`config.mk`:
```
export PLATFORM = ihp-sg13g2
export DESIGN_NAME = updown_mod_counter
export DESIGN_NICKNAME = d
export VERILOG_FILES = /design/src/rtl/counter_pkg.sv /design/src/rtl/prescaler_tick.sv /design/src/rtl/updown_mod_counter.sv
export SDC_FILE = /design/constraint.sdc
export NUM_CORES = 1
export LEC_CHECK = 0
export BUFFER_PORTS_ARGS = -buffer_cell sg13g2_buf_1
export CORE_AREA = 24 24 87 90
export DETAILED_ROUTE_END_ITERATION = 12
export DIE_AREA = 0 0 111 114
export PLACE_DENSITY = 0.3
export SLEW_MARGIN = 10
export SYNTH_ARGS = -nofsm -noshare
export SYNTH_HDL_FRONTEND = slang
export SYNTH_SLANG_ARGS = --single-unit
```
`constraint.sdc`:
```
create_clock -name clk -period 1.24 [get_ports clk]
set_input_delay 0.186 -clock clk [delete_from_list [all_inputs] [get_ports clk]]
set_output_delay 0.186 -clock clk [all_outputs]
set_load 0.02 [all_outputs]
```
`src/rtl/counter_pkg.sv`:
```
// Shared constants and helpers for the sequential counter library.
package counter_pkg;

   localparam logic DIR_UP   = 1'b1;
   localparam logic DIR_DOWN = 1'b0;

   localparam int unsigned MODE_WRAP     = 0;
   localparam int unsigned MODE_SATURATE = 1;

   // Ceiling log2; returns 0 for v <= 1.
   function automatic int unsigned clog2(input int unsigned v);
      int unsigned r;
      r = 0;
      while ((longint'(1) << r) < longint'(v)) r++;
      return r;
   endfunction

endpackage

```
`src/rtl/prescaler_tick.sv`:
```
// Clock-enable prescaler: emits one tick every PRESCALE enabled cycles.
module prescaler_tick
   import counter_pkg::*;
#(
   parameter int unsigned PRESCALE = 1
) (
   input  logic clk,
   input  logic reset,
   input  logic en,
   input  logic clr,
   output logic tick
);

   // With PRESCALE=1 the phase counter never leaves 0, so tick reduces to en.
   localparam int unsigned PW = (PRESCALE > 1) ? clog2(PRESCALE) : 1;
   localparam logic [PW-1:0] LAST = PW'(PRESCALE - 1);

   logic [PW-1:0] cnt_q;
   logic [PW-1:0] cnt_d;

   // Tick on the last phase of an enabled interval.
   always_comb begin
      tick = en && (cnt_q == LAST);
   end

   // Phase advance: clear on load or tick, hold while disabled.
   always_comb begin
      cnt_d = cnt_q;
      if (clr) begin
         cnt_d = '0;
      end else if (tick) begin
         cnt_d = '0;
      end else if (en) begin
         cnt_d = cnt_q + PW'(1);
      end
   end

   // Phase register with synchronous active-low reset.
   always_ff @(posedge clk) begin
      if (!reset) begin
         cnt_q <= '0;
      end else begin
         cnt_q <= cnt_d;
      end
   end

endmodule

```
`src/rtl/updown_mod_counter.sv`:
```
// Parametrised up/down modulo counter with load, prescaler and wrap/saturate.
module updown_mod_counter
   import counter_pkg::*;
#(
   parameter int unsigned WIDTH    = 4,
   parameter int unsigned MODULUS  = 16,
   parameter int unsigned PRESCALE = 1,
   parameter int unsigned SATURATE = 0
) (
   input  logic             clk,
   input  logic             reset,
   input  logic             en,
   input  logic             up,
   input  logic             load,
   input  logic [WIDTH-1:0] load_val,
   output logic [WIDTH-1:0] q,
   output logic             tc,
   output logic             wrap
);

   localparam longint unsigned RANGE = longint'(1) << WIDTH;
   localparam logic [WIDTH-1:0] MAXV = WIDTH'(MODULUS - 1);

   if (MODULUS < 2) begin : g_bad_mod_lo
      $error("updown_mod_counter: MODULUS must be at least 2");
   end
   if (longint'(MODULUS) > RANGE) begin : g_bad_mod_hi
      $error("updown_mod_counter: MODULUS must not exceed 2**WIDTH");
   end
   if (PRESCALE < 1) begin : g_bad_pre
      $error("updown_mod_counter: PRESCALE must be at least 1");
   end

   logic [WIDTH-1:0] q_q;
   logic [WIDTH-1:0] q_d;
   logic             wrap_q;
   logic             wrap_d;
   logic             tick;
   logic             at_max;
   logic             at_min;

   // Step strobe; a load restarts the prescale interval.
   prescaler_tick #(
      .PRESCALE (PRESCALE)
   ) u_prescaler (
      .clk   (clk),
      .reset (reset),
      .en    (en),
      .clr   (load),
      .tick  (tick)
   );

   // Next count: load clamps into range, step wraps or saturates at the ends.
   always_comb begin
      q_d    = q_q;
      wrap_d = 1'b0;
      at_max = (q_q == MAXV);
      at_min = (q_q == '0);
      if (load) begin
         q_d = (load_val > MAXV) ? MAXV : load_val;
      end else if (tick) begin
         if (up == DIR_UP) begin
            if (!at_max) begin
               q_d = q_q + WIDTH'(1);
            end else if (SATURATE != MODE_SATURATE) begin
               q_d    = '0;
               wrap_d = 1'b1;
            end
         end else begin
            if (!at_min) begin
               q_d = q_q - WIDTH'(1);
            end else if (SATURATE != MODE_SATURATE) begin
               q_d    = MAXV;
               wrap_d = 1'b1;
            end
         end
      end
   end

   // Count and wrap-pulse registers with synchronous active-low reset.
   always_ff @(posedge clk) begin
      if (!reset) begin
         q_q    <= '0;
         wrap_q <= 1'b0;
      end else begin
         q_q    <= q_d;
         wrap_q <= wrap_d;
      end
   end

   assign q    = q_q;
   assign wrap = wrap_q;
   assign tc   = (up == DIR_UP) ? (q_q == MAXV) : (q_q == '0);

endmodule

```
`ihp-sg13g2_excerpts/config.mk`:
```
# Excerpt of ihp-sg13g2/config.mk
# The design's config.mk overrides what is set with ?=.
export DONT_USE_CELLS += \
sg13g2_lgcp_1 \
sg13g2_sighold \
sg13g2_slgcp_1 \
sg13g2_dfrbp_2
export IO_PLACER_V ?= Metal2
export IO_PLACER_H ?= Metal3
export MIN_ROUTING_LAYER    ?= Metal2
export MAX_ROUTING_LAYER    ?= Metal5
```
`ihp-sg13g2_excerpts/tech.lef`:
```
# Excerpt of ihp-sg13g2/lef/sg13g2_tech.lef
LAYER Metal2
  TYPE ROUTING ;
  DIRECTION VERTICAL ;
  PITCH 0.48 ;
  WIDTH 0.20 ;
END Metal2
LAYER Metal3
  TYPE ROUTING ;
  DIRECTION HORIZONTAL ;
  PITCH 0.42 ;
  WIDTH 0.20 ;
END Metal3
LAYER Metal4
  TYPE ROUTING ;
  DIRECTION VERTICAL ;
  PITCH 0.48 ;
  WIDTH 0.20 ;
END Metal4
LAYER Metal5
  TYPE ROUTING ;
  DIRECTION HORIZONTAL ;
  PITCH 0.42 ;
  WIDTH 0.20 ;
END Metal5
# Excerpt of ihp-sg13g2/lef/sg13g2_stdcell.lef
SITE CoreSite
  CLASS CORE ;
  SIZE 0.48 BY 3.78 ;
END CoreSite
```
`ihp-sg13g2_excerpts/setRC.tcl`:
```
# Excerpt of ihp-sg13g2/setRC.tcl
# kohm/um and pF/um, for estimates until the routed wires are extracted.
set_layer_rc -layer Metal2 -resistance 2.53519E-03 -capacitance 1.69121E-04
set_layer_rc -layer Metal3 -resistance 1.54329E-03 -capacitance 1.82832E-04
set_layer_rc -layer Metal4 -resistance 6.31424E-04 -capacitance 1.66454E-04
set_layer_rc -layer Metal5 -resistance 6.84051E-04 -capacitance 8.57431E-05
set_wire_rc -signal -resistance 2.07259E-03 -capacitance 1.73072E-04
set_wire_rc -clock -resistance 2.48603E-03 -capacitance 1.44812E-04
```
`ihp-sg13g2_excerpts/cells.lib`:
```
/* An excerpt, not the whole library; the values are those that the flow read. Cells: for some kinds
   of gate, the type with the most total area after synthesis (run 1). It also covers part of the
   worst setup path after layout (run 1). Delay tables are given for some arcs of that path, cut to
   the rows and columns near its slews and loads. Where several tables fit an arc's edges, the
   slowest sets its delay; tables that set no delay on this path are left out. Further tables are
   examples, with their first few index points only. Everything else is left out. */
/* ihp-sg13g2/lib/sg13g2_stdcell_typ_1p20V_25C.lib */
library (sg13g2_stdcell_typ_1p20V_25C) {
  delay_model : table_lookup;
  capacitive_load_unit (1,pf);
  leakage_power_unit : "1pW";
  time_unit : "1ns";
  voltage_unit : "1V";
  nom_temperature : 25;
  nom_voltage : 1.2;
  operating_conditions (sg13g2_stdcell_typ_1p20V_25C) {
    process : 1;
    temperature : 25;
    voltage : 1.2;
  }
  power_lut_template (POWER_7x7ds1) {
    variable_1 : input_transition_time;
    variable_2 : total_output_net_capacitance;
  }
  lu_table_template (TIMING_DELAY_7x7ds1) {
    variable_1 : input_net_transition;
    variable_2 : total_output_net_capacitance;
  }
  power_lut_template (passive_POWER_7x1ds1) {
    variable_1 : input_transition_time;
  }
  cell (sg13g2_a21oi_1) {
    area : 9.072;
    cell_leakage_power : 114.477;
    pin (Y) {
      direction : "output";
      function : "!((A1*A2)+B1)";
      max_capacitance : 0.3;
    }
    pin (A1) {
      direction : "input";
      capacitance : 0.00301392;
      rise_capacitance : 0.00298592;
      fall_capacitance : 0.00304192;
    }
    pin (A2) {
      direction : "input";
      capacitance : 0.00304949;
      rise_capacitance : 0.00309582;
      fall_capacitance : 0.00300316;
    }
    pin (B1) {
      direction : "input";
      capacitance : 0.00287829;
      rise_capacitance : 0.0029488;
      fall_capacitance : 0.00280779;
    }
  }
  cell (sg13g2_buf_1) {
    area : 7.2576;
    pin (X) {
      direction : "output";
      function : "A";
      max_capacitance : 0.3;
      timing () {
        related_pin : "A";
        timing_sense : positive_unate;
        timing_type : combinational;
        cell_rise (TIMING_DELAY_7x7ds1) {
          index_1 ("0.0186, 0.0966, 0.174, 0.3294");
          index_2 ("0.001, 0.0234");
          values ( \
            "0.0497009, 0.115315", \
            "0.0829743, 0.149228", \
            "0.103788, 0.170779", \
            "0.132908, 0.202704" \
          );
        }
      }
    }
    pin (A) {
      direction : "input";
      capacitance : 0.00226339;
      rise_capacitance : 0.00229273;
      fall_capacitance : 0.00223405;
    }
  }
  cell (sg13g2_dfrbpq_1) {
    area : 48.9888;
    cell_leakage_power : 510.516;
    pin (Q) {
      direction : "output";
      function : "IQ";
      max_capacitance : 0.3;
      timing () {
        related_pin : "CLK";
        timing_sense : non_unate;
        timing_type : rising_edge;
        cell_fall (TIMING_DELAY_7x7ds1) {
          index_1 ("0.0186, 0.0966");
          index_2 ("0.0234, 0.039");
          values ( \
            "0.209118, 0.243731", \
            "0.246853, 0.281603" \
          );
        }
      }
    }
    pin (CLK) {
      direction : "input";
      capacitance : 0.00276968;
      rise_capacitance : 0.00296935;
      fall_capacitance : 0.00253673;
      internal_power () {
        rise_power (passive_POWER_7x1ds1) {
          index_1 ("0.0186, 0.0966");
          values ( \
            "0.0110468, 0.0106605" \
          );
        }
      }
    }
    pin (D) {
      direction : "input";
      capacitance : 0.00141962;
      rise_capacitance : 0.00140953;
      fall_capacitance : 0.00142972;
    }
    pin (RESET_B) {
      direction : "input";
      capacitance : 0.00508666;
      rise_capacitance : 0.00509659;
      fall_capacitance : 0.00507838;
    }
    ff (IQ,IQN) {
      clear : "RESET_B'";
      clocked_on : "CLK";
      next_state : "D";
    }
  }
  cell (sg13g2_nand2b_1) {
    area : 9.072;
    pin (Y) {
      direction : "output";
      function : "!(!A_N*B)";
      max_capacitance : 0.3;
      timing () {
        related_pin : "A_N";
        timing_sense : positive_unate;
        timing_type : combinational;
        cell_fall (TIMING_DELAY_7x7ds1) {
          index_1 ("0.0186, 0.0966");
          index_2 ("0.001, 0.0234");
          values ( \
            "0.0626503, 0.158686", \
            "0.0948581, 0.191487" \
          );
        }
      }
    }
    pin (A_N) {
      direction : "input";
      capacitance : 0.00224218;
      rise_capacitance : 0.0022721;
      fall_capacitance : 0.00221226;
    }
    pin (B) {
      direction : "input";
      capacitance : 0.00302537;
      rise_capacitance : 0.00314371;
      fall_capacitance : 0.00290704;
    }
  }
  cell (sg13g2_o21ai_1) {
    area : 9.072;
    cell_leakage_power : 126.64;
    pin (Y) {
      direction : "output";
      function : "!((A1+A2)*B1)";
      max_capacitance : 0.3;
      timing () {
        related_pin : "B1";
        timing_sense : negative_unate;
        timing_type : combinational;
        when : "(!A1 * A2)";
        cell_rise (TIMING_DELAY_7x7ds1) {
          index_1 ("0.0186, 0.0966");
          index_2 ("0.001, 0.0234, 0.039");
          values ( \
            "0.0262113, 0.103863, 0.156151", \
            "0.049992, 0.147256, 0.200681" \
          );
        }
      }
      internal_power () {
        related_pin : "B1";
        rise_power (POWER_7x7ds1) {
          index_1 ("0.0186, 0.0966, 0.174");
          index_2 ("0.001, 0.0234, 0.039");
          values ( \
            "0.00172614, 0.00224959, 0.00224182", \
            "0.00156982, 0.00200902, 0.00204874", \
            "0.00172095, 0.00186158, 0.00200056" \
          );
        }
      }
    }
    pin (A1) {
      direction : "input";
      capacitance : 0.00337155;
      rise_capacitance : 0.00346418;
      fall_capacitance : 0.00327892;
    }
    pin (A2) {
      direction : "input";
      capacitance : 0.0033406;
      rise_capacitance : 0.00352754;
      fall_capacitance : 0.00315366;
    }
    pin (B1) {
      direction : "input";
      capacitance : 0.00320963;
      rise_capacitance : 0.00329962;
      fall_capacitance : 0.00311964;
    }
  }
  cell (sg13g2_or4_1) {
    area : 14.5152;
    pin (X) {
      direction : "output";
      function : "(A+B+C+D)";
      max_capacitance : 0.3;
      timing () {
        related_pin : "B";
        timing_sense : positive_unate;
        timing_type : combinational;
        cell_fall (TIMING_DELAY_7x7ds1) {
          index_1 ("0.0186, 0.0966, 0.174, 0.3294");
          index_2 ("0.001, 0.0234, 0.039");
          values ( \
            "0.181325, 0.268258, 0.309495", \
            "0.207851, 0.294941, 0.336359", \
            "0.227657, 0.315357, 0.35701", \
            "0.258387, 0.349032, 0.391333" \
          );
        }
      }
    }
    pin (A) {
      direction : "input";
      capacitance : 0.00258785;
      rise_capacitance : 0.00260102;
      fall_capacitance : 0.00257468;
    }
    pin (B) {
      direction : "input";
      capacitance : 0.00249715;
      rise_capacitance : 0.00253225;
      fall_capacitance : 0.00246206;
    }
    pin (C) {
      direction : "input";
      capacitance : 0.00246439;
      rise_capacitance : 0.00251537;
      fall_capacitance : 0.00241342;
    }
    pin (D) {
      direction : "input";
      capacitance : 0.00238229;
      rise_capacitance : 0.00248657;
      fall_capacitance : 0.00227801;
    }
  }
}
```
# Word-level counts from Yosys, hierarchy flattened
# Cells that the tools add are included.
[totals]
inputBits = 9
ff_bits = 6
[classes]
eq_ne = 1
n_bitwise = 3
reduce_logical = 5
n_addsub = 3
n_mux = 9
[ops]
columns = ["cell", "count"]
rows = [
  ["4-bit two-way mux", 5],
  ["3-bit OR reduction", 2],
  ["4-bit by 1-bit adder with 4-bit output, second input constant", 1],
  ["4-bit == test, second input constant", 1],
  ["4-bit zero test", 1],
  ["1-bit two-way mux", 4],
  ["4-bit by 1-bit subtractor with 4-bit output, second input constant", 1],
  ["1-bit inverter", 3],
  ["2-bit nonzero test", 1],
  ["1-bit adder, second input constant", 1],
  ["1-bit logical AND", 1],
]

# Depth between registers and ports, before layout
# Gate-level depths: netlist (run 1).
[depth]
ltp_word = 5
ltp_mapped = 4
ltp_nobuf = 4

# Hierarchy
# A second synthesis (run 1) with hierarchy kept.
[unflattened]
hier_cells = 38
area_unflattened_um2 = 647.7
[modules_own_cells]
columns = ["module", "area_each_um2", "n_inst", "cells_each"]
rows = [
  ["updown_mod_counter", 544.3, 1, 32],
  ["prescaler_tick", 103.4, 1, 6],
]

# Least setup slack after synthesis (run 1)
# Ideal clock, no wire load.
[synth_timing]
kind = "reg2reg"
startpoint = "register q_q[0], in the netlist q[0]"
endpoint = "register wrap_q, in the netlist wrap"
n_path_buf = 0
required_time_ps = 1121
synth_period_minus_slack_ps = 941
path_slack_ps = 299
setup_ps = 119
arrival_time_ps = 823
path_stages_with_launch = 4
cell_sequence = "dfrbpq_1 nand4_1 o21ai_1 and2_1"
[synth_between]
elab_chain_len = 3
[synth_lines]
columns = ["element", "line_no", "source"]
rows = [
  ["from (decl)", "updown_mod_counter.sv:34", "logic [WIDTH-1:0] q_q;"],
  ["from (signal assigned)", "updown_mod_counter.sv:86", "q_q <= q_d;"],
  ["4-bit == test / 4-bit zero test (equally long branches)", "updown_mod_counter.sv:57, updown_mod_counter.sv:58", ""],
  ["1-bit two-way mux (on tied branches)", "updown_mod_counter.sv:63, updown_mod_counter.sv:70", ""],
  ["1-bit two-way mux (*)", "updown_mod_counter.sv:62", "if (up == DIR_UP) begin"],
  ["to (signal assigned)", "updown_mod_counter.sv:87", "wrap_q <= wrap_d;"],
  ["to (decl)", "updown_mod_counter.sv:36", "logic wrap_q;"],
]
# Mark *: on every way between the ends. The rest lies on a longest branch, timed or not.
# A chain may end at the register's enable or synchronous reset.

# Worst setup path in the final report (run 1)
[layout_timing]
startpoint = "register q_q[0], in the netlist q[0]"
endpoint = "output port tc"
[layout_between]
elab_chain_len = 2
[layout_lines]
columns = ["element", "line_no", "source"]
rows = [
  ["4-bit == test / 4-bit zero test (equally long branches)", "updown_mod_counter.sv:93", "assign tc = (up == DIR_UP) ? (q_q == MAXV) : (q_q == '0);"],
  ["1-bit two-way mux (*)", "updown_mod_counter.sv:93", ""],
  ["to (decl)", "updown_mod_counter.sv:17", "output logic tc,"],
]
# Marked as above.

# Use of the excerpt's cells after synthesis (run 1)
[synth_cell_usage]
columns = ["cell_type", "count", "area_um2"]
rows = [
  ["dfrbpq_1", 6, 293.9],
  ["o21ai_1", 5, 45.4],
  ["a21oi_1", 4, 36.3],
  ["nand2b_1", 2, 18.1],
  ["or4_1", 1, 14.5],
  ["other types (14)", 21, 214.1],
  ["total", 39, 622.3],
]

# Cell delays on the worst setup path of the routed design (run 1)
# Loads are pin plus wire capacitance. Wire resistance can move a delay away from a plain table lookup.
[layout_launch]
kind = "reg2out"
launch_clock_arrival_ns = 0.1468
[layout_arcs]
columns = ["cell_type", "arc", "edges", "wire_delay_in_ns", "input_slew_ns", "fanout", "output_load_pF", "arc_delay_ns"]
rows = [
  ["dfrbpq_1", "CLK -> Q", "rise -> fall", 0.0000, 0.0416, 7, 0.0334, 0.2423],
  ["or4_1", "B -> X", "fall -> fall", 0.0002, 0.1075, 2, 0.0061, 0.2306],
  ["nand2b_1", "A_N -> Y", "fall -> fall", 0.0000, 0.0505, 1, 0.0037, 0.0874],
  ["o21ai_1", "B1 -> Y", "fall -> rise", 0.0000, 0.0378, 2, 0.0068, 0.0534],
  ["buf_1", "A -> X", "rise -> rise", 0.0001, 0.1137, 1, 0.0226, 0.1514],
]
[layout_path_end]
arrival_time_ns = 0.9126
required_time_ns = 1.0540
path_slack_ns = 0.1414

==> impl_metrics.yaml, run 1 <==
global_routing:
  grt_pass1_wl_um: 2160
  grt_use_total_pct: 1.77
  antenna_found_initial: 0
  grt.overflow.total: 0
  grt_max_degree: 8
  grt_pass1_vias: 332
cells_and_area:
  final_cells: 61
  area_growth_syn_to_layout_pct: 26.5
  layout-drive-gt1-share_pct: 8.20
  antenna_cells: 0
  nFillCells: 288
  finalInstanceArea_um2: 787
  utilization_pct: 20.7
  fin_nets: 72
floorplanning:
  dieHeight_um: 114
  taps: 0
  die_width_um: 111
  initial_core_util_pct: 16.4
  die-area_um2: 12700
  rows: 16
  ioPinCount: 15
  core_area_um2: 3800
setup_path:
  rr_worst_depth: 4
  critPathRequiredTime_ns: 1.05
  crit_arrival_ns: 0.91
  cp-start-kind: "flop"
  r2r-end: "q[3]"
  cp-end-kind: "output port"
  crit_path_cell_trace: "or4_1 -> nand2b_1 -> o21ai_1 -> buf_1"
  regToRegStartpoint: "q[0]"
  reg2reg_setup_slack_ns: 0.38
  cp_slowest_cell: "dfrbpq_1"
  cpPeakStageDelay_ns: 0.24
  path_class: "reg2out"
  crit_fanout: 7
sta:
  drv_fanout: 0
  min_period_over_period_pct: 88.6
  timing.fmax_mhz: 910
  setup_viol: 0
  rsz0062_at_grt: "false"
  skew_ns: 0.000842
  layout_min_cycle_time_ns: 1.10
  hold_viol_final: 0
  slew_viol_final: 0
  final.setup.tns_ns: 0
  slew_headroom_pct: 94.3
  tightest_slew_ns: 0.143
cts:
  postCtsSetupBuffers: 0
  post_cts_resize_count: 0
  cts_tree: "built"
  cts_buffers: 3
  clk_pin_slew_ns: 0.04
  cts.path.max_buffers: 2
  ctsHoldBuffers: 0
  clock_sinks: 6
  clkLatencyLatePin_ns: 0.15
  h-tree-depth: 1
  root_buffer: "buf_2"
detailed_routing:
  num_vias: 304
  drtAntennaViolNets: 0
  dr.pass1.iters: 3
  wl_per_cell_um: 22.2
  totalWireLength_um: 1360
  drc: 0
  wl_metal2_um: 617
  routed.top_layer: "Metal4"
  dr.first_iter.drc_count: 13
  wl_metal4_um: 4
  metal3_length_um: 732
  viasPerCell: 4.98
power_and_ir_drop:
  p_total_mw: 0.437
  powerDensity_nw_per_um2: 555
  vdd_drop_max_uv: 1020
  p_leak_nw: 187
place:
  dp.cells: 58
  io_buffers: 14
  routabilityCongestion: 0.479
  placed_area_um2: 760
  hpwl_um: 1150
min_path:
  hold_depth: 2
  hp-class: "in2reg"
  min_from: "en"
  min_to: "u_prescaler.cnt_q"
job:
  max-cap-violations: 0
yosys:
  avgSynthCellArea_um2: 16.0
  ys_ff_latch: 6
  synthDistinctLibCells: 19
  syn_inst: 39
  yosys_warnings: 1
  synth_area_um2: 622
  seq_area_frac_synth_pct: 47.2
outcome:
  status: "finished, final reports clean"
-- Yosys cell counts (all sizes together) --
cell	instances	area [um2]
or3	2	27.2
nand3	2	18.1
nor2	1	7.26
dfrbpq	6	294
o21ai	5	45.4
xor2	2	29.0
tiehi	1	7.26
nand2b	3	32.7
or4	1	14.5
nand2	2	14.5
and2	2	18.1
a21oi	4	36.3
nand4	1	10.9
xnor2	2	29.0
inv	3	16.3
and3	1	12.7
nor3	1	9.07
-- cell families after synthesis --
group,Yosys count,synth area share [%]
simple gates,16,26.5
buf+inv,3,2.62
compound gates,9,13.1
flops,6,47.2
other cells,1,1.17
xor+xnor,4,9.33
-- flip-flops by register name, summed over array words and instances, names as in the netlist --
| register | cells |
|---|---|
| u_prescaler.cnt_q | 1 |
| wrap | 1 |
| q | 4 |
-- critical path: cells and delay by family, from the launching register on --
family                 cells  cell delay, ns
AOI/OAI and AO/OA          1            0.05
and+or+nand+nor            2            0.32
DFF                        1            0.24
buffers and inverters      1            0.15
-- how the worst max path moves through the flow --
stage,slack [ns],depth (start not counted),start,to
after floorplan,0.30,3,q[0],wrap
after global placement,0.29,4,up,tc
after detailed placement,0.28,4,up,tc
after CTS,0.12,4,q[0],tc
after global routing,0.02,4,q[0],tc
final,0.14,4,q[0],tc
-- power by group --
| part | switching [mW] | internal (mW) |
|---|---|---|
| registers | 0.00858 | 0.274 |
| clock network | 0.0485 | 0.0476 |
| logic | 0.0328 | 0.0254 |
| total | 0.0899 | 0.347 |
-- cell usage in the layout (no fill, tap or decap), types with 2 or more instances in the layout --
cell | netlist | routed
tiehi | 1 | 6
nand2_1 | 2 | 2
a21oi_1 | 4 | 4
buf_1 | 0 | 14
and2_1 | 2 | 2
inv_1 | 3 | 3
nand3_1 | 2 | 2
xnor2_1 | 2 | 2
xor2_1 | 2 | 2
dfrbpq_1 | 6 | 6
buf_2 | 0 | 3
nand2b_1 | 2 | 2
o21ai_1 | 5 | 5
-- routing by layer --
layer,GRT usage (%),up-vias
Metal1,-,177
Metal2,3.70,125
Metal3,3.38,2
Metal4,0,0
Metal5,0,-
-- final cells by class --
cell class	instances	area, um2	share of cell area, %
Tie cell	6	43.5	5.53
Sequential cell	6	294	37.3
Inverter	3	16.3	2.07
Multi-Input combinational cell	29	305	38.7
Timing Repair Buffer	14	102	12.9
Clock buffer	3	27.2	3.46
-- metrics by stage --
step | setup slack (ns) | hold WS, ns
finish | 0.141 | 0.183
global route | 0.0208 | 0.192
CTS | 0.121 | 0.181
detailed placement | 0.283 | 0.263
global placement | 0.289 | 0.268
floorplan | 0.299 | 0.244
(Power assumes the default switching activity.)
==> run 2, diff against run 1 <==
--- a/config.mk
+++ b/config.mk
@@ -5,11 +5,12 @@
 export SDC_FILE = /design/constraint.sdc
 export NUM_CORES = 1
 export LEC_CHECK = 0
+export ABC_AREA = 1
 export BUFFER_PORTS_ARGS = -buffer_cell sg13g2_buf_1
 export CORE_AREA = 24 24 87 90
 export DETAILED_ROUTE_END_ITERATION = 12
 export DIE_AREA = 0 0 111 114
-export PLACE_DENSITY = 0.3
+export PLACE_DENSITY = 0.32
 export SLEW_MARGIN = 10
 export SYNTH_ARGS = -nofsm -noshare
 export SYNTH_HDL_FRONTEND = slang
==> impl_metrics.yaml, run 2 <==
yosys:
  synth_top_area_share_pct: 42.9
  muxShareOfSynthArea_pct: 0
  synth_comb_area_leader: "simple AND/OR/NAND/NOR gates"
  synthDistinctLibCells: 14
  synth_most_common_cell: "nand2_1"
  ys_ff_latch: 6
  seq_area_frac_synth_pct: 42.9
  synthFlopType: "dfrbpq_1"
  syn_inst: 53
  synthTopCellsByCount: "11 x nand2_1, 8 x nand3_1, 7 x inv_1"
  synth_area_um2: 686
  synth_xor_area_share_pct: 2.12
  avgSynthCellArea_um2: 12.9
  synth_compound_area_share_pct: 12.7
  yosys_warnings: 1
  synth_simple_gate_area_share_pct: 33.6
  synthTopCellsByArea: "dfrbpq_1 43%, nand2_1 12%, nand3_1 11%, a21oi_1 7.9%, inv_1 5.6%"
  synth_top_area_cell: "dfrbpq_1"
floorplanning:
  taps: 0
  rows: 16
  initial_core_util_pct: 18.0
  dieHeight_um: 114
  core_area_um2: 3800
  ioPinCount: 15
  die_width_um: 111
  die-area_um2: 12700
sta:
  worst_slack_ns: 0.132
  layout_min_cycle_time_ns: 1.11
  setup_viol: 0
  worst_hold_slack_ns: 0.173
  tightest_slew_ns: 0.181
  final.setup.tns_ns: 0
  slew_headroom_pct: 92.8
  drv_fanout: 0
  timing.fmax_mhz: 903
  rsz0062_at_grt: "false"
  min_period_over_period_pct: 89.3
  hold_viol_final: 0
  slew_viol_final: 0
  skew_ns: 0.00461
detailed_routing:
  totalWireLength_um: 1580
  wl_per_cell_um: 21.1
  drtAntennaViolNets: 0
  dr.pass1.iters: 2
  drc: 0
  dr.first_iter.drc_count: 2
  num_vias: 379
  viasPerCell: 5.05
cts:
  ctsHoldBuffers: 0
  h-tree-depth: 1
  clock_sinks: 6
  cts_tree: "built"
  clk_pin_slew_ns: 0.04
  cts_buffers: 3
  root_buffer: "buf_2"
  cts.path.max_buffers: 2
  post_cts_resize_count: 0
  postCtsSetupBuffers: 0
  clkLatencyLatePin_ns: 0.15
cells_and_area:
  final_common_cell: "buf_1"
  area_growth_syn_to_layout_pct: 24.1
  finalInstanceArea_um2: 851
  largest_register_ffs: 4
  fin_nets: 86
  antenna_cells: 0
  nFillCells: 287
  most-common-layout-cells: "14 x buf_1, 11 x nand2_1, 8 x nand3_1, 7 x inv_1"
  layout-drive-gt1-share_pct: 9.33
setup_path:
  cp_top_family: "simple AND/OR/NAND/NOR gates"
  critPathRequiredTime_ns: 1.05
  crit_path_cell_trace: "nand4_1 -> nand2b_1 -> nand2_1 -> buf_1"
  crit_arrival_ns: 0.92
  cp-end-kind: "output port"
  path_class: "reg2out"
  cp_num_buf_inv: 1
  cp-start-kind: "flop"
  cp_slowest_cell: "dfrbpq_1"
  cpPeakStageDelay_ns: 0.27
  crit_fanout: 7
job:
  max-cap-violations: 0
min_path:
  hp-class: "in2reg"
place:
  post-place-ws_ns: 0.278
  routabilityCongestion: 0.474
  placed_area_um2: 824
  hpwl_um: 1340
  io_buffers: 14
global_routing:
  grt.overflow.total: 0
  antenna_found_initial: 0
  grt_pass1_wl_um: 2380
  grt_use_total_pct: 1.91
  grt_pass1_vias: 398
  grt_max_degree: 9
power_and_ir_drop:
  powerDensity_nw_per_um2: 517
  vdd_drop_max_uv: 1820
  p_leak_nw: 183
outcome:
  status: "finished, final reports clean"
[run 2: cell count changes in the layout (fill, tap and decap cells not counted), moves of 2 or more]
cell | before | now
and2_1 | 2 | 0
a22oi_1 | 0 | 3
nor2_2 | 0 | 2
a21oi_1 | 4 | 6
inv_2 | 0 | 2
inv_1 | 3 | 7
nand3_1 | 2 | 8
nand2_1 | 2 | 11
xnor2_1 | 2 | 0
o21ai_1 | 5 | 0
[run 2: cell families (layout without fill, tap and decap cells)]
logic type	count (synthesis)	after routing
AO/OA/AOI/OAI	9	9
XOR/XNOR	1	1
buffers and inverters	9	26
flip-flops	6	6
other	1	6
AND/OR/NAND/NOR	27	27
[run 2: report_power, final]
group	total [mW]	internal (mW)	switching [mW]
Combinational	0.0639	0.0245	0.0394
Sequential	0.282	0.273	0.00914
Clock	0.0936	0.0476	0.0459
[run 2: layout make-up]
| class | instances | area [um2] | area share [%] |
|---|---|---|---|
| multi-input cells | 37 | 332 | 39.0 |
| flip-flops and latches | 6 | 294 | 34.5 |
| repair buffers | 14 | 102 | 11.9 |
| tie cells | 6 | 43.5 | 5.12 |
| clock buffers | 3 | 27.2 | 3.20 |
| inverters | 9 | 52.6 | 6.18 |
[run 2: path summary, 6_finish.rpt]
path | to | start | slack [ns] | depth (start not counted)
max | tc | q[0] | 0.13 | 4
min | u_prescaler.cnt_q | en | 0.17 | 2
max reg2reg | q[3] | q[0] | 0.40 | 4
min reg2reg | u_prescaler.cnt_q | u_prescaler.cnt_q | 0.27 | 2
[run 2: per-layer routing]
metal / routed length (um) / GRT usage [%] / vias up
Metal1: - / - / 217
Metal2: 870 / 4.90 / 160
Metal3: 696 / 3.01 / 2
Metal4: 13 / 0 / 0
Metal5: 0 / 0 / -
[run 2: per-stage QoR]
stage / std cells / util [%] / power, mW
2_1_floorplan: 58 / - / 0.325
3_5_place_dp: 72 / 21.7 / 0.350
3_3_place_gp: 72 / 21.7 / 0.352
6_report: 75 / 22.4 / 0.440
4_1_cts: 75 / 22.4 / 0.448
5_1_grt: 75 / 22.4 / 0.467
==> run 3, diff against run 2 <==
--- a/config.mk
+++ b/config.mk
@@ -6,10 +6,12 @@
 export NUM_CORES = 1
 export LEC_CHECK = 0
 export ABC_AREA = 1
+export ABC_CLOCK_PERIOD_IN_PS = 1240
 export BUFFER_PORTS_ARGS = -buffer_cell sg13g2_buf_1
 export CORE_AREA = 24 24 87 90
 export DETAILED_ROUTE_END_ITERATION = 12
 export DIE_AREA = 0 0 111 114
+export MAX_ROUTING_LAYER = Metal4
 export PLACE_DENSITY = 0.32
 export SLEW_MARGIN = 10
 export SYNTH_ARGS = -nofsm -noshare
==> impl_metrics.yaml, run 3 (synthesized netlist as in run 2, its figures left out) <==
sta:
  tightest_slew_ns: 0.172
  skew_ns: 0.00417
  setup_viol: 0
  hold_viol_final: 0
  final.setup.tns_ns: 0
  worst_slack_ns: 0.141
  slew_headroom_pct: 93.1
  min_period_over_period_pct: 88.6
  slew_viol_final: 0
  rsz0062_at_grt: "false"
  layout_min_cycle_time_ns: 1.10
  worst_hold_slack_ns: 0.175
  drv_fanout: 0
  timing.fmax_mhz: 910
setup_path:
  crit_path_cell_trace: "nand4_1 -> nand2b_1 -> nand2_1 -> buf_1"
  cpPeakStageDelay_ns: 0.27
  crit_fanout: 7
  critPathRequiredTime_ns: 1.05
  path_class: "reg2out"
  cp_num_buf_inv: 1
  cp-end-kind: "output port"
  cp-start-kind: "flop"
  cp_top_family: "simple AND/OR/NAND/NOR gates"
  crit_arrival_ns: 0.91
  cp_slowest_cell: "dfrbpq_1"
cells_and_area:
  area_growth_syn_to_layout_pct: 24.1
  nFillCells: 287
  finalInstanceArea_um2: 851
  multi_input_area_um2: 332
  final_common_cell: "buf_1"
  most-common-layout-cells: "14 x buf_1, 11 x nand2_1, 8 x nand3_1, 7 x inv_1"
  antenna_cells: 0
  fin_nets: 86
  largest_register_ffs: 4
  register_area_um2: 294
  layout-drive-gt1-share_pct: 9.33
place:
  post-place-ws_ns: 0.278
  routabilityCongestion: 0.581
  io_buffers: 14
  placed_area_um2: 824
  hpwl_um: 1340
global_routing:
  antenna_found_initial: 0
  grt_use_total_pct: 2.69
  grt_pass1_wl_um: 2400
  grt.overflow.total: 0
  grt_max_degree: 9
  grt_pass1_vias: 398
power_and_ir_drop:
  p_int_mw: 0.345
  p_seq_share_pct: 64.2
  p_leak_nw: 183
  vdd_drop_max_uv: 1810
  combPwrFrac_pct: 14.6
  powerDensity_nw_per_um2: 516
  swShare_pct: 21.4
  clock_power_share_pct: 21.2
  p_switching_mw: 0.0939
  p_total_mw: 0.439
min_path:
  hp-class: "in2reg"
detailed_routing:
  wl_per_cell_um: 21.2
  totalWireLength_um: 1590
  num_vias: 388
  dr.pass1.iters: 1
  drtAntennaViolNets: 0
  drc: 0
  viasPerCell: 5.17
  dr.first_iter.drc_count: 0
cts:
  clk_pin_slew_ns: 0.04
  clkLatencyLatePin_ns: 0.15
  cts_buffers: 3
  post_cts_resize_count: 0
  cts.path.max_buffers: 2
  h-tree-depth: 1
  cts_tree: "built"
  root_buffer: "buf_2"
  postCtsSetupBuffers: 0
  clock_sinks: 6
  ctsHoldBuffers: 0
floorplanning:
  die_width_um: 111
  rows: 16
  taps: 0
  die-area_um2: 12700
  dieHeight_um: 114
  ioPinCount: 15
  initial_core_util_pct: 18.0
  core_area_um2: 3800
job:
  max-cap-violations: 0
outcome:
  status: "finished, final reports clean"
-- run 3: layer usage --
metal	global-route usage, %	up-vias	wire length, um	share of wire, %
Metal4	0	0	26	1.6
Metal1	-	217	-	-
Metal5	-	-	0	0
Metal3	3.01	6	709	45
Metal2	4.94	165	854	54
-- run 3: path summary, 6_finish.rpt --
kind	endpoint	depth (start not counted)	slack (ns)	from
setup / recovery	tc	4	0.14	q[0]
hold reg to reg	u_prescaler.cnt_q	2	0.27	u_prescaler.cnt_q
setup reg to reg	q[3]	4	0.41	q[0]
hold / removal	u_prescaler.cnt_q	2	0.18	en
-- run 3: through the flow --
step,cells,utilization (%)
after floorplan,58,-
after global placement,72,21.7
after detailed placement,72,21.7
after CTS,75,22.4
after global routing,75,22.4
final,75,22.4
-- run 3: area by class of cell --
cell class,count,area share [%]
clock buffer,3,3.20
multi-input combinational,37,39.0
inverter,9,6.18
tie,6,5.12
sequential,6,34.5
timing repair buffer,14,11.9
-- run 3: power groups by stage --
stage	Sequential (mW)	Clock, mW	Combinational (mW)
after floorplan	0.289	0	0.0361
after global placement	0.286	0	0.0666
after detailed placement	0.286	0	0.0648
after CTS	0.282	0.101	0.0652
after global routing	0.283	0.112	0.0727
final	0.282	0.0931	0.0640
